`config.mk`:
```
export PLATFORM = ihp-sg13g2
export DESIGN_NAME = mem_dma_flat
export DESIGN_NICKNAME = d
export VERILOG_FILES = /design/src/rtl/dma_pkg.sv /design/src/rtl/mem_dma_if.sv /design/src/rtl/dma_addr_gen.sv /design/src/rtl/mem_dma.sv /design/src/flat_wrapper.sv
export SDC_FILE = /design/constraint.sdc
export NUM_CORES = 1
export LEC_CHECK = 0
export ABC_AREA = 1
export BUFFER_PORTS_ARGS = -buffer_cell sg13g2_buf_2
export CAP_MARGIN = 5
export CORE_MARGIN = 20
export CORE_UTILIZATION = 60
export DETAILED_ROUTE_END_ITERATION = 8
export GPL_ROUTABILITY_DRIVEN = 1
export PLACE_DENSITY = 0.88
export SETUP_SLACK_MARGIN = 0.1
export SLEW_MARGIN = 20
export SYNTH_ARGS = -nofsm -noshare
export SYNTH_HDL_FRONTEND = slang
export SYNTH_SLANG_ARGS = --single-unit
```
`constraint.sdc`:
```
create_clock -name clk -period 3.89 [get_ports clk]
set_input_delay 0.5835 -clock clk [delete_from_list [all_inputs] [get_ports clk]]
set_output_delay 0.5835 -clock clk [all_outputs]
set_load 0.1 [all_outputs]
```
`src/rtl/dma_pkg.sv`:
```
// Shared types for the block-transfer engine: FSM states, transfer mode, pointer direction.
package dma_pkg;
  localparam int ADDR_W = 8;
  localparam int DATA_W = 8;

  typedef enum logic [1:0] {IDLE, RUN, DRAIN} dma_state_t;
  typedef enum logic {COPY = 1'b0, FILL = 1'b1} dma_mode_t;

  localparam logic ASC  = 1'b0;
  localparam logic DESC = 1'b1;
endpackage

```
`src/rtl/mem_dma_if.sv`:
```
// Control and memory-port bundle of mem_dma. master = the DMA engine, slave = CPU/memory side.
interface mem_dma_if #(
  parameter int ADDR_W = 8,
  parameter int DATA_W = 8
);
  logic              start;
  logic              mode;
  logic [ADDR_W-1:0] src_addr;
  logic [ADDR_W-1:0] dst_addr;
  logic [ADDR_W-1:0] length;
  logic [DATA_W-1:0] fill_value;
  logic              abort;
  logic              busy;
  logic              done;
  logic [ADDR_W-1:0] mem_read_address;
  logic [DATA_W-1:0] mem_data_out;
  logic              mem_write;
  logic [ADDR_W-1:0] mem_write_address;
  logic [DATA_W-1:0] mem_data_in;

  modport master (
    input  start, mode, src_addr, dst_addr, length, fill_value, abort, mem_data_out,
    output busy, done, mem_read_address, mem_write, mem_write_address, mem_data_in
  );
  modport slave (
    output start, mode, src_addr, dst_addr, length, fill_value, abort, mem_data_out,
    input  busy, done, mem_read_address, mem_write, mem_write_address, mem_data_in
  );
endinterface

```
`src/rtl/dma_addr_gen.sv`:
```
// Loadable up/down address pointer; wraps silently at the ends of the address space.
module dma_addr_gen
  import dma_pkg::*;
#(
  parameter int W = 8
) (
  input  logic         clk,
  input  logic         reset,
  input  logic         load,
  input  logic [W-1:0] base,
  input  logic         step,
  input  logic         dir,
  output logic [W-1:0] ptr
);
  logic [W-1:0] ptr_q, ptr_d;

  always_comb begin
    ptr_d = ptr_q;
    if (load)      ptr_d = base;
    else if (step) ptr_d = (dir == DESC) ? ptr_q - W'(1) : ptr_q + W'(1);
  end

  always_ff @(posedge clk or negedge reset) begin
    if (!reset) ptr_q <= '0;
    else        ptr_q <= ptr_d;
  end

  assign ptr = ptr_q;
endmodule

```
`src/rtl/mem_dma.sv`:
```
// Block-transfer engine: memmove-style COPY through a one-byte hold register, or FILL,
// one byte per cycle on the data_memory read/write ports.
module mem_dma
  import dma_pkg::*;
#(
  parameter int ADDR_W = 8,
  parameter int DATA_W = 8
) (
  input logic       clk,
  input logic       reset,
  mem_dma_if.master bus
);
  dma_state_t        state_q, state_d;
  dma_mode_t         mode_q, mode_d;
  logic              dir_q, dir_d;
  logic [ADDR_W:0]   rem_q, rem_d;
  logic [DATA_W-1:0] hold_q, hold_d;
  logic              hold_valid_q, hold_valid_d;
  logic [DATA_W-1:0] fill_q, fill_d;
  logic              done_q, done_d;

  logic              rd_load, rd_step, wr_load, wr_step, wslot;
  logic [ADDR_W-1:0] rd_base, wr_base, rd_ptr, wr_ptr;
  logic              start_desc;

  assign start_desc = (dma_mode_t'(bus.mode) == COPY) && (bus.dst_addr > bus.src_addr);

  always_comb begin
    state_d      = state_q;
    mode_d       = mode_q;
    dir_d        = dir_q;
    rem_d        = rem_q;
    hold_d       = hold_q;
    hold_valid_d = hold_valid_q;
    fill_d       = fill_q;
    done_d       = 1'b0;
    rd_load      = 1'b0;
    rd_step      = 1'b0;
    wr_load      = 1'b0;
    wr_step      = 1'b0;
    wslot        = 1'b0;
    rd_base      = start_desc ? bus.src_addr + bus.length - ADDR_W'(1) : bus.src_addr;
    wr_base      = start_desc ? bus.dst_addr + bus.length - ADDR_W'(1) : bus.dst_addr;
    case (state_q)
      IDLE: if (bus.start) begin
        state_d      = RUN;
        mode_d       = dma_mode_t'(bus.mode);
        dir_d        = start_desc ? DESC : ASC;
        rem_d        = {bus.length == '0, bus.length};
        fill_d       = bus.fill_value;
        hold_valid_d = 1'b0;
        // FILL leaves the read pointer untouched so the read port stays quiet
        rd_load      = (dma_mode_t'(bus.mode) == COPY);
        wr_load      = 1'b1;
      end
      RUN: begin
        rem_d = rem_q - (ADDR_W+1)'(1);
        if (mode_q == COPY) begin
          rd_step      = 1'b1;
          hold_d       = bus.mem_data_out;
          hold_valid_d = 1'b1;
          wslot        = hold_valid_q;
          wr_step      = hold_valid_q;
          if (rem_q == (ADDR_W+1)'(1)) state_d = DRAIN;
        end else begin
          wslot   = 1'b1;
          wr_step = 1'b1;
          if (rem_q == (ADDR_W+1)'(1)) begin
            state_d = IDLE;
            done_d  = 1'b1;
          end
        end
      end
      DRAIN: begin
        wslot        = hold_valid_q;
        state_d      = IDLE;
        hold_valid_d = 1'b0;
        done_d       = 1'b1;
      end
      default: state_d = IDLE;
    endcase
    if (state_q != IDLE && bus.abort) begin
      state_d      = IDLE;
      hold_valid_d = 1'b0;
      done_d       = 1'b0;
    end
  end

  always_ff @(posedge clk or negedge reset) begin
    if (!reset) begin
      state_q      <= IDLE;
      mode_q       <= COPY;
      dir_q        <= ASC;
      rem_q        <= '0;
      hold_q       <= '0;
      hold_valid_q <= 1'b0;
      fill_q       <= '0;
      done_q       <= 1'b0;
    end else begin
      state_q      <= state_d;
      mode_q       <= mode_d;
      dir_q        <= dir_d;
      rem_q        <= rem_d;
      hold_q       <= hold_d;
      hold_valid_q <= hold_valid_d;
      fill_q       <= fill_d;
      done_q       <= done_d;
    end
  end

  dma_addr_gen #(.W(ADDR_W)) u_rd (
    .clk(clk), .reset(reset), .load(rd_load), .base(rd_base),
    .step(rd_step), .dir(dir_d), .ptr(rd_ptr)
  );
  dma_addr_gen #(.W(ADDR_W)) u_wr (
    .clk(clk), .reset(reset), .load(wr_load), .base(wr_base),
    .step(wr_step), .dir(dir_d), .ptr(wr_ptr)
  );

  // Writes commit at the edge, so a same-cycle read still sees the old byte
  assign bus.mem_write         = wslot & ~bus.abort;
  assign bus.mem_write_address = wr_ptr;
  assign bus.mem_data_in       = (mode_q == FILL) ? fill_q : hold_q;
  assign bus.mem_read_address  = rd_ptr;
  assign bus.busy              = (state_q != IDLE);
  assign bus.done              = done_q;
endmodule

```
`src/flat_wrapper.sv`:
```
// flat-port wrapper written by rule: the top's interface ports become plain ports
module mem_dma_flat import dma_pkg::*;
#(
  parameter int ADDR_W = 8,
  parameter int DATA_W = 8
)
  (clk, reset, bus_start, bus_mode, bus_src_addr, bus_dst_addr, bus_length, bus_fill_value, bus_abort, bus_mem_data_out, bus_busy, bus_done, bus_mem_read_address, bus_mem_write, bus_mem_write_address, bus_mem_data_in);
  mem_dma_if #(.ADDR_W(ADDR_W), .DATA_W(DATA_W)) bus_i ();
  input logic clk;
  input logic reset;
  input wire logic [$bits(bus_i.start)-1:0] bus_start;
  input wire logic [$bits(bus_i.mode)-1:0] bus_mode;
  input wire logic [$bits(bus_i.src_addr)-1:0] bus_src_addr;
  input wire logic [$bits(bus_i.dst_addr)-1:0] bus_dst_addr;
  input wire logic [$bits(bus_i.length)-1:0] bus_length;
  input wire logic [$bits(bus_i.fill_value)-1:0] bus_fill_value;
  input wire logic [$bits(bus_i.abort)-1:0] bus_abort;
  input wire logic [$bits(bus_i.mem_data_out)-1:0] bus_mem_data_out;
  output wire logic [$bits(bus_i.busy)-1:0] bus_busy;
  output wire logic [$bits(bus_i.done)-1:0] bus_done;
  output wire logic [$bits(bus_i.mem_read_address)-1:0] bus_mem_read_address;
  output wire logic [$bits(bus_i.mem_write)-1:0] bus_mem_write;
  output wire logic [$bits(bus_i.mem_write_address)-1:0] bus_mem_write_address;
  output wire logic [$bits(bus_i.mem_data_in)-1:0] bus_mem_data_in;
  assign bus_i.start = bus_start;
  assign bus_i.mode = bus_mode;
  assign bus_i.src_addr = bus_src_addr;
  assign bus_i.dst_addr = bus_dst_addr;
  assign bus_i.length = bus_length;
  assign bus_i.fill_value = bus_fill_value;
  assign bus_i.abort = bus_abort;
  assign bus_i.mem_data_out = bus_mem_data_out;
  assign bus_busy = bus_i.busy;
  assign bus_done = bus_i.done;
  assign bus_mem_read_address = bus_i.mem_read_address;
  assign bus_mem_write = bus_i.mem_write;
  assign bus_mem_write_address = bus_i.mem_write_address;
  assign bus_mem_data_in = bus_i.mem_data_in;
  mem_dma #(.ADDR_W(ADDR_W), .DATA_W(DATA_W)) u_core (.clk(clk), .reset(reset), .bus(bus_i));
endmodule
```
Word level (Yosys, flattened, before mapping)

Index checks and enable logic that the tools add are counted.

Bits in registers: 47
Input bits: 45
Output and inout port bits: 27
Word-level logic and storage cells: 82

$add $sub $neg: 9
Magnitude comparators: 1
Equal/unequal tests: 7
Multiplexer cells: 37
Bitwise gates (word level): 4
Reduce and logical (&&, ||, !) cells: 14

Operator list:

| kind                                                                     | count |
|---|---|
| 8-bit 2-to-1 mux                                                         | 9 |
| 8-bit by 1-bit subtractor with 8-bit output (second input constant)      | 4 |
| 9-bit one-hot mux with 2 select lines                                    | 1 |
| 1-bit 2-to-1 mux                                                         | 17 |
| 8-bit by 1-bit adder with 8-bit output (second input constant)           | 2 |
| 8-bit adder                                                              | 2 |
| 2-bit 2-to-1 mux                                                         | 5 |
| 9-bit by 1-bit equality test with 1-bit output (second input constant)   | 1 |
| 9-bit 2-to-1 mux                                                         | 1 |
| 9-bit by 1-bit subtractor with 9-bit output (second input constant)      | 1 |
| 8-bit > comparator                                                       | 1 |
| 8-bit zero test                                                          | 1 |
| 2-bit AND reduction                                                      | 4 |
| 2-bit nonzero test                                                       | 4 |
| 1-bit one-hot mux with 2 select lines                                    | 2 |
| 2-bit one-hot mux with 2 select lines                                    | 1 |
| 4-bit nonzero test                                                       | 1 |
| 3-bit by 1-bit inequality test with 1-bit output (second input constant) | 1 |
| 3-bit by 2-bit inequality test with 1-bit output (second input constant) | 1 |
| 3-bit inequality test (second input constant)                            | 1 |
| 1-bit NOT                                                                | 3 |
| 1-bit one-hot mux with 3 select lines                                    | 1 |
| 3-bit AND reduction                                                      | 1 |
| 2-bit by 1-bit equality test with 1-bit output (second input constant)   | 1 |
| other kinds (5)                                                          | 6 |

Longest topological paths before layout

Gate-level depths: netlist (run 1).

Depth after elaboration: 8
Gate-level depth with buffers: 24
Mapped depth without buffers: 22

Hierarchy

A second synthesis (run 1) with hierarchy kept.

Cells, all modules: 454
Area, all modules: 6,378.6 um^2

By module, submodules not included:

| module       | times used | cells each | area each (um^2) | seq. area each (um^2) |
|---|---|---|---|---|
| mem_dma      | 1          | 312        | 4,318.0          | 1,518.7 |
| dma_addr_gen | 2          | 71         | 1,030.3          | 391.9 |

Least setup slack after synthesis (run 1)

OpenSTA, ideal clock, no wires.

Path type: flip-flop to output port
From: register u_core.state_q[0]
To: output port bus_mem_write
Arrival: 1.468 ns
Required time: 3.306 ns
Path slack: 1.839 ns
Stages on the path, launching flop included: 8
Buffers on the path: 1
Cells stage by stage: dfrbpq_1 buf_4 inv_1 nor2_1 inv_1 a21oi_1 inv_1 a21oi_1

Longest elaborated chain between the ends: 3
Elaborated cells on any way between the ends: 4
Classes of those cells: eq/ne: 2; mux: 1; bitwise: 1

Ends and longest elaborated chain:

| item                                                                                         | RTL line           | source |
|---|---|---|
| start, declared                                                                              | mem_dma.sv:13      | `dma_state_t state_q, state_d;` |
| start signal, assigned                                                                       | mem_dma.sv:100     | `state_q <= state_d;` |
| 2-bit equality test / 2-bit by 1-bit equality test with 1-bit output (equally long branches) | mem_dma.sv:44      | `case (state_q)` |
| 1-bit one-hot mux with 2 select lines *                                                      | mem_dma.sv:44      |  |
| 1-bit bitwise AND *                                                                          | mem_dma.sv:121     | `assign bus.mem_write = wslot & ~bus.abort;` |
| end, declared                                                                                | flat_wrapper.sv:22 | `output wire logic [$bits(bus_i.mem_write)-1:0] bus_mem_write;` |

Every way passes the cells marked *; elsewhere a longest branch is shown, timed or not.

Worst setup path after layout (run 1)

From: input port bus_dst_addr[4]
To: register u_core.u_rd.ptr_q[7], in the netlist u_core.u_rd.ptr[7]

Longest elaborated chain between the ends: 8
Elaborated cells on any way between the ends: 9
Classes of those cells: order compare: 1; mux: 7; reduce/logical: 1

Ends and longest elaborated chain:

| item                          | RTL line           | source |
|---|---|---|
| start, declared               | flat_wrapper.sv:14 | `input wire logic [$bits(bus_i.dst_addr)-1:0] bus_dst_addr;` |
| 8-bit > comparator *          | mem_dma.sv:26      | `assign start_desc = (dma_mode_t'(bus.mode) == COPY) && (bus.dst_addr > bus.src_addr);` |
| 1-bit logical AND *           | mem_dma.sv:26      |  |
| 1-bit 2-to-1 mux              | mem_dma.sv:48      | `dir_d = start_desc ? DESC : ASC;` |
| 1-bit 2-to-1 mux              | mem_dma.sv:45      | `IDLE: if (bus.start) begin` |
| 1-bit 2-to-1 mux              | mem_dma.sv:44      |  |
| 8-bit 2-to-1 mux (2 in a row) | dma_addr_gen.sv:20 | `else if (step) ptr_d = (dir == DESC) ? ptr_q - W'(1) : ptr_q + W'(1);` |
| 8-bit 2-to-1 mux *            | dma_addr_gen.sv:19 | `if (load) ptr_d = base;` |
| end signal, assigned          | dma_addr_gen.sv:25 | `else ptr_q <= ptr_d;` |
| end, declared                 | dma_addr_gen.sv:15 | `logic [W-1:0] ptr_q, ptr_d;` |

Every way passes the cells marked *; elsewhere a longest branch is shown, timed or not. The select of a mux whose other input is x is not followed.
A chain may end at the register's enable or synchronous reset.

==> results of run 1 <==
-- cell families (layout without fill, tap and decap cells) --
logic type | after synthesis | count (layout) | synth area share
multiplexers | 24 | 24 | 0.0660
AO/OA/AOI/OAI | 99 | 99 | 0.152
XOR/XNOR | 54 | 54 | 0.119
flip-flops | 47 | 47 | 0.349
buffers and inverters | 74 | 157 | 0.0792
AND/OR/NAND/NOR | 183 | 183 | 0.235
-- final cells by class --
cell class | instances | area share
repair buffers | 90 | 0.107
clock buffers | 9 | 0.0179
multi-input cells | 360 | 0.515
inverters | 57 | 0.0444
flip-flops and latches | 47 | 0.315
clock inverters | 1 | 0.000744
-- worst max path at each step --
stage,from,to,cells past startpoint
floorplan,u_core.state_q[0],bus_mem_write,7
global placement,bus_src_addr[5],u_core.u_rd.ptr[7],22
detailed placement,bus_dst_addr[4],u_core.u_rd.ptr[7],22
CTS,bus_dst_addr[4],u_core.u_rd.ptr[7],22
global route,bus_dst_addr[4],u_core.u_rd.ptr[7],23
finish,bus_dst_addr[4],u_core.u_rd.ptr[7],22
-- critical path, stage by stage --
cell and delay, ns:
buf_2 0.09, inv_1 0.04, nor2_1 0.04, a21oi_2 0.07, nand2_1 0.09, nor2_2 0.07
nand2_1 0.07, nand2_2 0.04, nand3_1 0.25, nand2_2 0.15, buf_1 0.20, buf_1 0.22
inv_1 0.14, nand2_2 0.06, nand3_1 0.13, nand2_2 0.07, nand2_2 0.06, nand2_2 0.06
nand3_1 0.10, nand3_1 0.06, nand3_1 0.08, a21oi_1 0.07
-- metrics by stage --
stage               hold WS (ns)  instance area (sq um)
floorplan                  0.281                   6600
global placement           0.301                   7180
detailed placement         0.305                   7180
CTS                        0.317                   7320
global route               0.343                   7320
finish                     0.315                   7320
-- sequential cells by signal (all words and copies together), names as in the netlist --
| signal | flops |
|---|---|
| u_core.mode_q | 1 |
| u_core.hold_valid_q | 1 |
| u_core.fill_q | 8 |
| u_core.bus.done | 1 |
| u_core.hold_q | 8 |
| u_core.u_wr.ptr | 8 |
| u_core.rem_q | 9 |
| u_core.state_q | 2 |
| u_core.u_rd.ptr | 8 |
| u_core.dir_q | 1 |
-- cell usage in the layout (no fill, tap or decap), types with 4 or more instances in the layout --
cell type / count
nand3b_1: 5
nor2b_1: 9
a21oi_1: 39
nor2_2: 6
mux2_1: 24
nand2b_1: 17
xnor2_1: 45
buf_4: 9
buf_1: 19
nand2_1: 56
a21oi_2: 4
dfrbpq_1: 47
a21o_1: 9
nand3_1: 24
xor2_1: 9
inv_2: 8
nor2_1: 43
o21ai_1: 27
nand2_2: 13
a22oi_1: 16
buf_2: 71
inv_1: 50
a221oi_1: 4
nor4_1: 4
-- layer usage --
layer	wire [um]	up-vias	GRT usage
Metal5	0	-	0
Metal4	748	0	0.00220
Metal3	5960	117	0.137
Metal2	6860	1519	0.220
Metal1	-	1787	-
-- where the power goes --
part | total, mW | switching [mW] | internal, mW
Clock | 0.188 | 0.102 | 0.0858
Combinational | 1.32 | 0.918 | 0.407
Sequential | 1.03 | 0.103 | 0.931
Total | 2.55 | 1.12 | 1.42
==> out/results.tsv, run 1 <==
stage	metric	value	unit
global_route	antenna_found_initial	0	
synth	syn_inst	481	
final_layout	synthToLayoutAreaGrowth	10.9	%
final_layout	multiInputGateArea	0.00377	sq mm
critical_path	crit_required	4.00	ns
cts	clock_latency	0.23	ns
synth	ys_types	29	
synth	yosysTopAreaCellShare	0.349	
critical_path	worstSetupStartpointType	input pin	
timing	drv_fanout	0	
place	dpl.hpwl	11100	um
global_route	gr-usage-all-layers	0.0873	
global_route	grt_pass1_vias	3378	
power	vdd_drop_max	0.00714	V
worst_hold_path	hp-class	flop to flop	
synth	yosys_warnings	1	
critical_path	critical_path_class	input pin to flop	
worst_hold_path	worstHoldStart	u_core.rem_q[4]	
synth	synth.cells.most_frequent	nand2_1 (56), inv_1 (49), dfrbpq_1 (47)	
cts	htreeDepth	3	
power	p_leak	252	nW
global_route	grt_max_degree	9	
timing	period_needed	2.62	ns
drt	ant_nets	0	
cts	cts-buffers-inserted	9	
timing	fmax	0.381	GHz
run	cap_violations	0	
cts	postCtsResizedCells	0	
place	dp_cells	554	
timing	finalClockSkew	0.00777	ns
synth	syn_area	0.00660	sq mm
drt	via_per_inst	6.07	
drt	routedWlPerCell	24.1	um
critical_path	reg2reg_to	u_core.u_rd.ptr[7]	
place	dpl_worst_slack	1.04	ns
timing	finalSetupViolations	0	
critical_path	cp.arrival	2.73	ns
cts	cts_tree	done	
timing	relSlewSlack	0.877	
worst_hold_path	holdPathEnd	u_core.rem_q[4]	
synth	ys.flop_type	dfrbpq_1	
timing	grt_setup_unrepaired	no	
die	initial_core_util	0.618	
timing	finalCritPeriodShare	0.674	
global_route	grt_pass1_wl	21200	um
cts	clock_sinks	47	
drt	first_pass_iters	4	
power	powerDensity	348	mW/mm^2
synth	synth_seq_area_share	0.349	
die	die_width	145	um
die	dieArea	0.0210	sq mm
synth	synth.area.top_cells	dfrbpq_1 (35%), xnor2_1 (9.9%), mux2_1 (6.6%)	
final_layout	final_cells	564	
place	routabilityCongestion	0.578	
cts	clock_path_buffers	2	
synth	yosysMostFrequentCell	nand2_1	
critical_path	path_max_fanout	8	
final_layout	seqCellArea	0.00230	sq mm
synth	synth_largest_area_cell	dfrbpq_1	
cts	post-cts-setup-buffers	0	
critical_path	r2r-start	u_core.state_q[0]	
critical_path	rrSetupSlack	1.58	ns
final_layout	final_layout_size_suffix_gt1_frac	0.199	
cts	clk_pin_slew_worst_paths	0.05	ns
die	core_area	0.0107	sq mm
place	portBuffers	71	
die	rows	27	
worst_hold_path	whs_path_depth	2	
timing	setup_ws	1.27	ns
die	die_h	145	um
final_layout	diodes	0	
timing	fin_setup_tns	0	ns
synth	syn_area_per_cell	13.7	sq um
final_layout	nFillCells	532	
final_layout	utilization	0.685	
drt	vias	3423	
drt	finalWirelength	13600	um
timing	finalHoldViolCount	0	
critical_path	reg2reg_depth	17	
die	ios	72	
cts	hold_buffers	0	
synth	synth_fp_nets	526	
power	p_total	2.55	mW
die	nWellTaps	0	
outcome	outcome	complete, no violations	
synth	ys_seq_elements	47	
timing	drv_slew	0	
final_layout	final_nets	610	
drt	drt_iter0_markers	258	
global_route	gr-total-overflow	0	
timing	worst_pin_slew	0.309	ns
drt	drc_errors	0	
cts	cts_root_buf	buf_4	
critical_path	cp-end-kind	flop	
Note: power is estimated with default switching activity, not from simulation.
==> run 2: changes to the inputs <==
--- a/config.mk
+++ b/config.mk
@@ -9,10 +9,10 @@
 export BUFFER_PORTS_ARGS = -buffer_cell sg13g2_buf_2
 export CAP_MARGIN = 5
 export CORE_MARGIN = 20
-export CORE_UTILIZATION = 60
+export CORE_UTILIZATION = 52
 export DETAILED_ROUTE_END_ITERATION = 8
 export GPL_ROUTABILITY_DRIVEN = 1
-export PLACE_DENSITY = 0.88
+export PLACE_DENSITY = 0.81
 export SETUP_SLACK_MARGIN = 0.1
 export SLEW_MARGIN = 20
 export SYNTH_ARGS = -nofsm -noshare
==> constraint.sdc (replaced) <==
create_clock -name clk -period 2.2 [get_ports clk]
set_input_delay 0.33 -clock clk [delete_from_list [all_inputs] [get_ports clk]]
set_output_delay 0.33 -clock clk [all_outputs]
set_load 0.1 [all_outputs]
==> out/results.tsv, run 2 (synthesis gave the netlist of run 1 again) <==
stage	metric	value	unit	change
timing	drv_fanout	0		unchanged
critical_path	cp.arrival	1.99	ns	was 2.73 ns
final_layout	final_nets	613		was 610
drt	wirelength_metal2	7020	um	was 6860 um
critical_path	crit_top_cell	nand2_2		unchanged
timing	relSlewSlack	0.881		was 0.877
die	rows	29		was 27
final_layout	largest_register	u_core.rem_q		unchanged
run	cap_violations	0		unchanged
die	initial_core_util	0.536		was 0.618
power	p_sw_frac	0.442		was 0.441
drt	drc_errors	0		unchanged
drt	via_per_inst	6.11		was 6.07
timing	finalSetupViolations	0		unchanged
die	die_width	153	um	was 145 um
place	portBuffers	71		unchanged
cts	post-cts-setup-buffers	0		unchanged
timing	finalCritPeriodShare	0.855		
global_route	antenna_found_initial	0		unchanged
final_layout	synthToLayoutAreaGrowth	11.4	%	was 10.9%
cts	htreeDepth	3		unchanged
power	comb_power_share	0.519		was 0.520
place	routabilityCongestion	0.525		was 0.578
cts	cts_tree	done		unchanged
outcome	outcome	complete, no violations		unchanged
power	power_frac_clock	0.077		was 0.074
final_layout	final_layout_size_suffix_gt1_frac	0.205		was 0.199
timing	worst_pin_slew	0.298	ns	was 0.309 ns
critical_path	cpPeakStageDelay	0.14	ns	was 0.25 ns
die	dieArea	0.0233	sq mm	was 0.0210 sq mm
critical_path	path_buf_inv	3		was 5
die	nWellTaps	0		unchanged
global_route	grt_pass1_wl	22000	um	was 21200 um
critical_path	worstSetupStartpointType	input pin		unchanged
cts	cts_root_buf	buf_4		unchanged
critical_path	cp_slowest_cell	nand3_1		unchanged
timing	fin_setup_tns	0	ns	unchanged
worst_hold_path	hp-class	input pin to flop		was flop to flop
drt	vias	3466		was 3423
die	die_h	153	um	was 145 um
final_layout	mostFrequentLayoutCell	buf_2		unchanged
timing	finalClockSkew	0.00973	ns	was 0.00777 ns
drt	metal3_length	6030	um	was 5960 um
final_layout	largest_reg_flops	9		unchanged
final_layout	layout_common_cells	buf_2 (74), nand2_1 (56), inv_1 (49)		was buf_2 (71), nand2_1 (56), inv_1 (50)
power	p_total	4.52	mW	was 2.55 mW
critical_path	critical_path_class	input pin to flop		unchanged
timing	drv_slew	0		unchanged
global_route	gr-usage-all-layers	0.0812		was 0.0873
global_route	grt_pass1_vias	3465		was 3378
power	powerDensity	615	mW/mm^2	was 348 mW/mm^2
timing	holdWs	0.265	ns	was 0.315 ns
cts	cts-buffers-inserted	9		unchanged
critical_path	path_max_fanout	6		was 8
critical_path	cp-end-kind	flop		unchanged
power	p_leak	342	nW	was 252 nW
power	pwr-share-seq	0.405		was 0.406
drt	first_pass_iters	4		unchanged
critical_path	crit_family	simple AND/OR/NAND/NOR gates		unchanged
global_route	grt_max_degree	9		unchanged
power	vdd_drop_max	0.00786	V	was 0.00714 V
critical_path	path_cells	buf_2, inv_2, nand2_1, nand2_2, nor2_2, nor2b_1, a21oi_1, nand3_1, buf_1, nand3_1, a21oi_2, nand2_2, nand3_1, nand2_2, nand2_2, nand2_2, o21ai_1, xnor2_1, nand2_1, a21oi_1		was buf_2, inv_1, nor2_1, a21oi_2, nand2_1, nor2_2, nand2_1, nand2_2, nand3_1, nand2_2, buf_1, buf_1, inv_1, nand2_2, nand3_1, nand2_2, nand2_2, nand2_2, nand3_1, nand3_1, nand3_1, a21oi_1
timing	finalHoldViolCount	0		unchanged
critical_path	crit_required	2.31	ns	was 4.00 ns
cts	clock_sinks	47		unchanged
drt	ant_nets	0		unchanged
drt	wl_metal4	790	um	was 748 um
global_route	gr-total-overflow	0		unchanged
power	power_switching	2.00	mW	was 1.12 mW
drt	finalWirelength	13800	um	was 13600 um
timing	period_needed	1.88	ns	
timing	grt_setup_unrepaired	no		unchanged
die	core_area	0.0123	sq mm	was 0.0107 sq mm
drt	routedWlPerCell	24.4	um	was 24.1 um
final_layout	nFillCells	720		was 532
place	dpl.hpwl	11300	um	was 11100 um
final_layout	diodes	0		unchanged
cts	clk_pin_slew_worst_paths	0.05	ns	about the same
drt	drt_iter0_markers	200		was 258
final_layout	fin_area	0.00735	sq mm	was 0.00732 sq mm
cts	hold_buffers	0		unchanged
cts	clock_path_buffers	2		unchanged
power	p_int	2.52	mW	was 1.42 mW
cts	clock_latency	0.24	ns	was 0.23 ns
place	place_area	0.00721	sq mm	was 0.00718 sq mm
timing	fmax	0.532	GHz	
die	ios	72		unchanged
run 2: final cells by class:
class | instances | area (sq um) | area share
timing repair buffer | 93 | 809 | 0.110
sequential | 47 | 2300 | 0.313
multi-input combinational | 360 | 3770 | 0.513
clock inverter | 1 | 5.44 | 0.000741
clock buffer | 9 | 131 | 0.0178
inverter | 57 | 327 | 0.0445
run 2: metal layers:
metal   GRT usage  share of wire  up-vias
Metal1          -              -     1795
Metal4    0.00254          0.057        0
Metal2      0.206           0.51     1549
Metal3      0.126           0.44      122
Metal5          0              0        -
run 2: timing repair:
action | in CTS | in global routing
gates resized for setup | 0 | 1
endpoints found under the hold margin | 0 | 0
endpoints found under the setup margin | 0 | 3
run 2: path summary, 6_finish.rpt:
check / startpoint / end / slack [ns] / depth (start not counted)
worst max register to register: u_core.state_q[0] / u_core.u_wr.ptr[7] / 0.34 / 16
min in group asynchronous: reset / u_core.u_wr.ptr[1] / 0.34 / 1
worst min-delay path: bus_abort / u_core.bus.done / 0.26 / 2
worst max-delay path: bus_src_addr[3] / u_core.u_rd.ptr[6] / 0.32 / 20
worst min register to register: u_core.u_rd.ptr[1] / u_core.u_rd.ptr[1] / 0.32 / 2
max in group asynchronous: reset / u_core.bus.done / 1.31 / 3
run 2: worst register-to-register path, stage delays in order, from the launching register on:
cell	delay [ns]
dfrbpq_1	0.24
nor2_2	0.10
inv_2	0.05
nor2_2	0.12
inv_2	0.11
nand2_2	0.09
nand2_2	0.13
buf_2	0.14
xnor2_1	0.12
nand3_1	0.14
nand2_2	0.07
nand2_2	0.05
nand2_2	0.05
nand3_1	0.11
nand3_1	0.07
nand3_1	0.08
a21oi_1	0.07
run 2: power by group through the flow:
stage / logic [mW] / registers, mW / clock network (mW)
floorplan: 1.42 / 2.26 / 0
global placement: 2.27 / 1.83 / 0
detailed placement: 2.33 / 1.84 / 0
CTS: 2.34 / 1.83 / 0.354
global route: 2.53 / 1.86 / 0.391
finish: 2.34 / 1.83 / 0.346
run 2: per-stage QoR:
step	std cells	setup WS, ns	utilization
global placement	557	0.205	0.585
finish	567	0.320	0.597
detailed placement	557	0.128	0.585
global route	567	0.101	0.597
floorplan	481	0.402	-
CTS	567	0.255	0.597
==> run 3: changes to the inputs <==
--- a/config.mk
+++ b/config.mk
@@ -9,10 +9,11 @@
 export BUFFER_PORTS_ARGS = -buffer_cell sg13g2_buf_2
 export CAP_MARGIN = 5
 export CORE_MARGIN = 20
-export CORE_UTILIZATION = 52
+export CORE_UTILIZATION = 53
+export CTS_BUF_LIST = sg13g2_buf_4
 export DETAILED_ROUTE_END_ITERATION = 8
 export GPL_ROUTABILITY_DRIVEN = 1
-export PLACE_DENSITY = 0.81
+export PLACE_DENSITY = 0.83
 export SETUP_SLACK_MARGIN = 0.1
 export SLEW_MARGIN = 20
 export SYNTH_ARGS = -nofsm -noshare
==> out/results.tsv, run 3 (synthesis gave the netlist of run 1 again) <==
stage	metric	value	unit	change
final_layout	synthToLayoutAreaGrowth	11.4	%	about the same
final_layout	mostFrequentLayoutCell	buf_2		unchanged
die	rows	28		was 29
worst_hold_path	hp-class	input pin to flop		unchanged
power	power_switching	1.99	mW	was 2.00 mW
drt	finalWirelength	13800	um	about the same
drt	vias	3463		was 3466
cts	clock_latency	0.23	ns	was 0.24 ns
drt	drc_errors	0		unchanged
final_layout	final_nets	614		was 613
critical_path	path_cells	buf_2, inv_2, nor2_1, nor2_1, nand2_1, nor2_2, nand2_1, nand2_2, nand3_1, nand2_2, buf_1, nand2_1, nand2_1, nand3_1, nand2_2, nand2_2, nand2_2, nand3_1, nand3_1, nand3_1, a21oi_1		was buf_2, inv_2, nand2_1, nand2_2, nor2_2, nor2b_1, a21oi_1, nand3_1, buf_1, nand3_1, a21oi_2, nand2_2, nand3_1, nand2_2, nand2_2, nand2_2, o21ai_1, xnor2_1, nand2_1, a21oi_1
final_layout	largest_register	u_core.rem_q		unchanged
drt	routedWlPerCell	24.3	um	was 24.4 um
global_route	gr-usage-all-layers	0.0798		was 0.0812
power	p_sw_frac	0.441		was 0.442
critical_path	cp.arrival	2.02	ns	was 1.99 ns
power	vdd_drop_max	0.00851	V	was 0.00786 V
power	p_int	2.52	mW	about the same
die	die_h	152	um	was 153 um
die	ios	72		unchanged
power	pwr-share-seq	0.406		was 0.405
die	die_width	152	um	was 153 um
place	dpl.hpwl	11300	um	about the same
drt	ant_nets	0		unchanged
power	power_frac_clock	0.074		was 0.077
die	core_area	0.0118	sq mm	was 0.0123 sq mm
final_layout	layout_common_cells	buf_2 (72), nand2_1 (56), inv_1 (50)		was buf_2 (74), nand2_1 (56), inv_1 (49)
global_route	gr-total-overflow	0		unchanged
critical_path	worstSetupStartpointType	input pin		unchanged
timing	finalCritPeriodShare	0.870		was 0.855
final_layout	largest_reg_flops	9		unchanged
place	routabilityCongestion	0.545		was 0.525
critical_path	path_max_fanout	6		unchanged
cts	clock_sinks	47		unchanged
drt	drt_iter0_markers	170		was 200
cts	postCtsResizedCells	0		unchanged
timing	worst_pin_slew	0.317	ns	was 0.298 ns
final_layout	nFillCells	637		was 720
die	dieArea	0.0230	sq mm	was 0.0233 sq mm
timing	finalSetupViolations	0		unchanged
die	nWellTaps	0		unchanged
timing	finalHoldViolCount	0		unchanged
global_route	grt_pass1_vias	3412		was 3465
power	comb_power_share	0.520		was 0.519
timing	drv_fanout	0		unchanged
critical_path	critical_path_class	input pin to flop		unchanged
cts	htreeDepth	3		unchanged
timing	finalClockSkew	0.00475	ns	was 0.00973 ns
power	p_total	4.51	mW	was 4.52 mW
timing	fmax	0.523	GHz	was 0.532 GHz
critical_path	cp-end-kind	flop		unchanged
final_layout	final_layout_size_suffix_gt1_frac	0.199		was 0.205
final_layout	diodes	0		unchanged
global_route	antenna_found_initial	0		unchanged
power	p_leak	317	nW	was 342 nW
run	cap_violations	0		unchanged
power	powerDensity	614	mW/mm^2	was 615 mW/mm^2
timing	fin_setup_tns	0	ns	unchanged
cts	cts_tree	done		unchanged
timing	period_needed	1.91	ns	was 1.88 ns
cts	cts_root_buf	buf_4		unchanged
global_route	grt_pass1_wl	21500	um	was 22000 um
cts	clk_pin_slew_worst_paths	0.05	ns	about the same
timing	grt_setup_unrepaired	no		unchanged
timing	relSlewSlack	0.873		was 0.881
critical_path	crit_required	2.31	ns	about the same
place	portBuffers	71		unchanged
timing	drv_slew	0		unchanged
die	initial_core_util	0.560		was 0.536
critical_path	cp_slowest_cell	buf_1		was nand3_1
cts	clock_path_buffers	2		unchanged
global_route	grt_max_degree	9		unchanged
drt	first_pass_iters	4		unchanged
critical_path	cpPeakStageDelay	0.15	ns	was 0.14 ns
outcome	outcome	complete, no violations		unchanged
drt	via_per_inst	6.10		was 6.11
cts	cts-buffers-inserted	9		unchanged
[run 3: changes by cell type in the layout (fill, tap and decap cells not counted), sizes merged]
cell / delta
buf: +1
[run 3: final cells by class]
class	count	area, sq um	area share
Multi-Input combinational cell	360	3770	0.513
Sequential cell	47	2300	0.313
Timing Repair Buffer	94	813	0.111
Inverter	57	325	0.0442
Clock buffer	9	131	0.0178
Clock inverter	1	5.44	0.000741
[run 3: worst max-delay path, delay by kind of cell]
family | cells | cell delay (ns)
AND/OR/NAND/NOR | 17 | 1.36
AO/OA/AOI/OAI | 1 | 0.08
buffers and inverters | 3 | 0.26
[run 3: power by group through the flow]
stage	combinational [mW]	clock [mW]	sequential [mW]
after global routing	2.51	0.370	1.86
after floorplan	1.42	0	2.26
after global placement	2.27	0	1.83
after detailed placement	2.33	0	1.84
final	2.35	0.334	1.83
after CTS	2.34	0.343	1.83
[run 3: layer usage]
metal | global-route usage | wire (um) | vias to the layer above
Metal3 | 0.132 | 6280 | 125
Metal2 | 0.193 | 6720 | 1541
Metal1 | - | - | 1797
Metal5 | 0 | 0 | -
Metal4 | 0.00158 | 784 | 0
[run 3: final timing paths]
path                            slack (ns)         startpoint  cells after the start                 end
worst max-delay path                  0.29    bus_src_addr[7]                     21  u_core.u_wr.ptr[7]
worst min-delay path                  0.26          bus_abort                      2     u_core.bus.done
worst max register to register        0.33  u_core.state_q[0]                     16  u_core.u_wr.ptr[7]
worst min register to register        0.32    u_core.rem_q[8]                      2     u_core.rem_q[8]
max in group asynchronous             1.34              reset                      3  u_core.u_rd.ptr[3]
min in group asynchronous             0.31              reset                      1    u_core.fill_q[1]
[run 3: through the flow]
stage,instance area (sq um),utilization,hold slack [ns],cells,worst slack (ns)
after floorplan,6600,-,0.281,481,0.402
after global placement,7200,0.611,0.304,557,0.221
after detailed placement,7200,0.611,0.308,557,0.0705
after CTS,7340,0.623,0.246,567,0.314
after global routing,7350,0.623,0.245,568,0.102
final,7350,0.623,0.257,568,0.287
[run 3: timing repair]
item / in CTS / in global routing
setup buffers: 0 / 1
endpoints found under the hold margin: 0 / 0
hold buffers: 0 / 0
endpoints found under the setup margin: 0 / 1
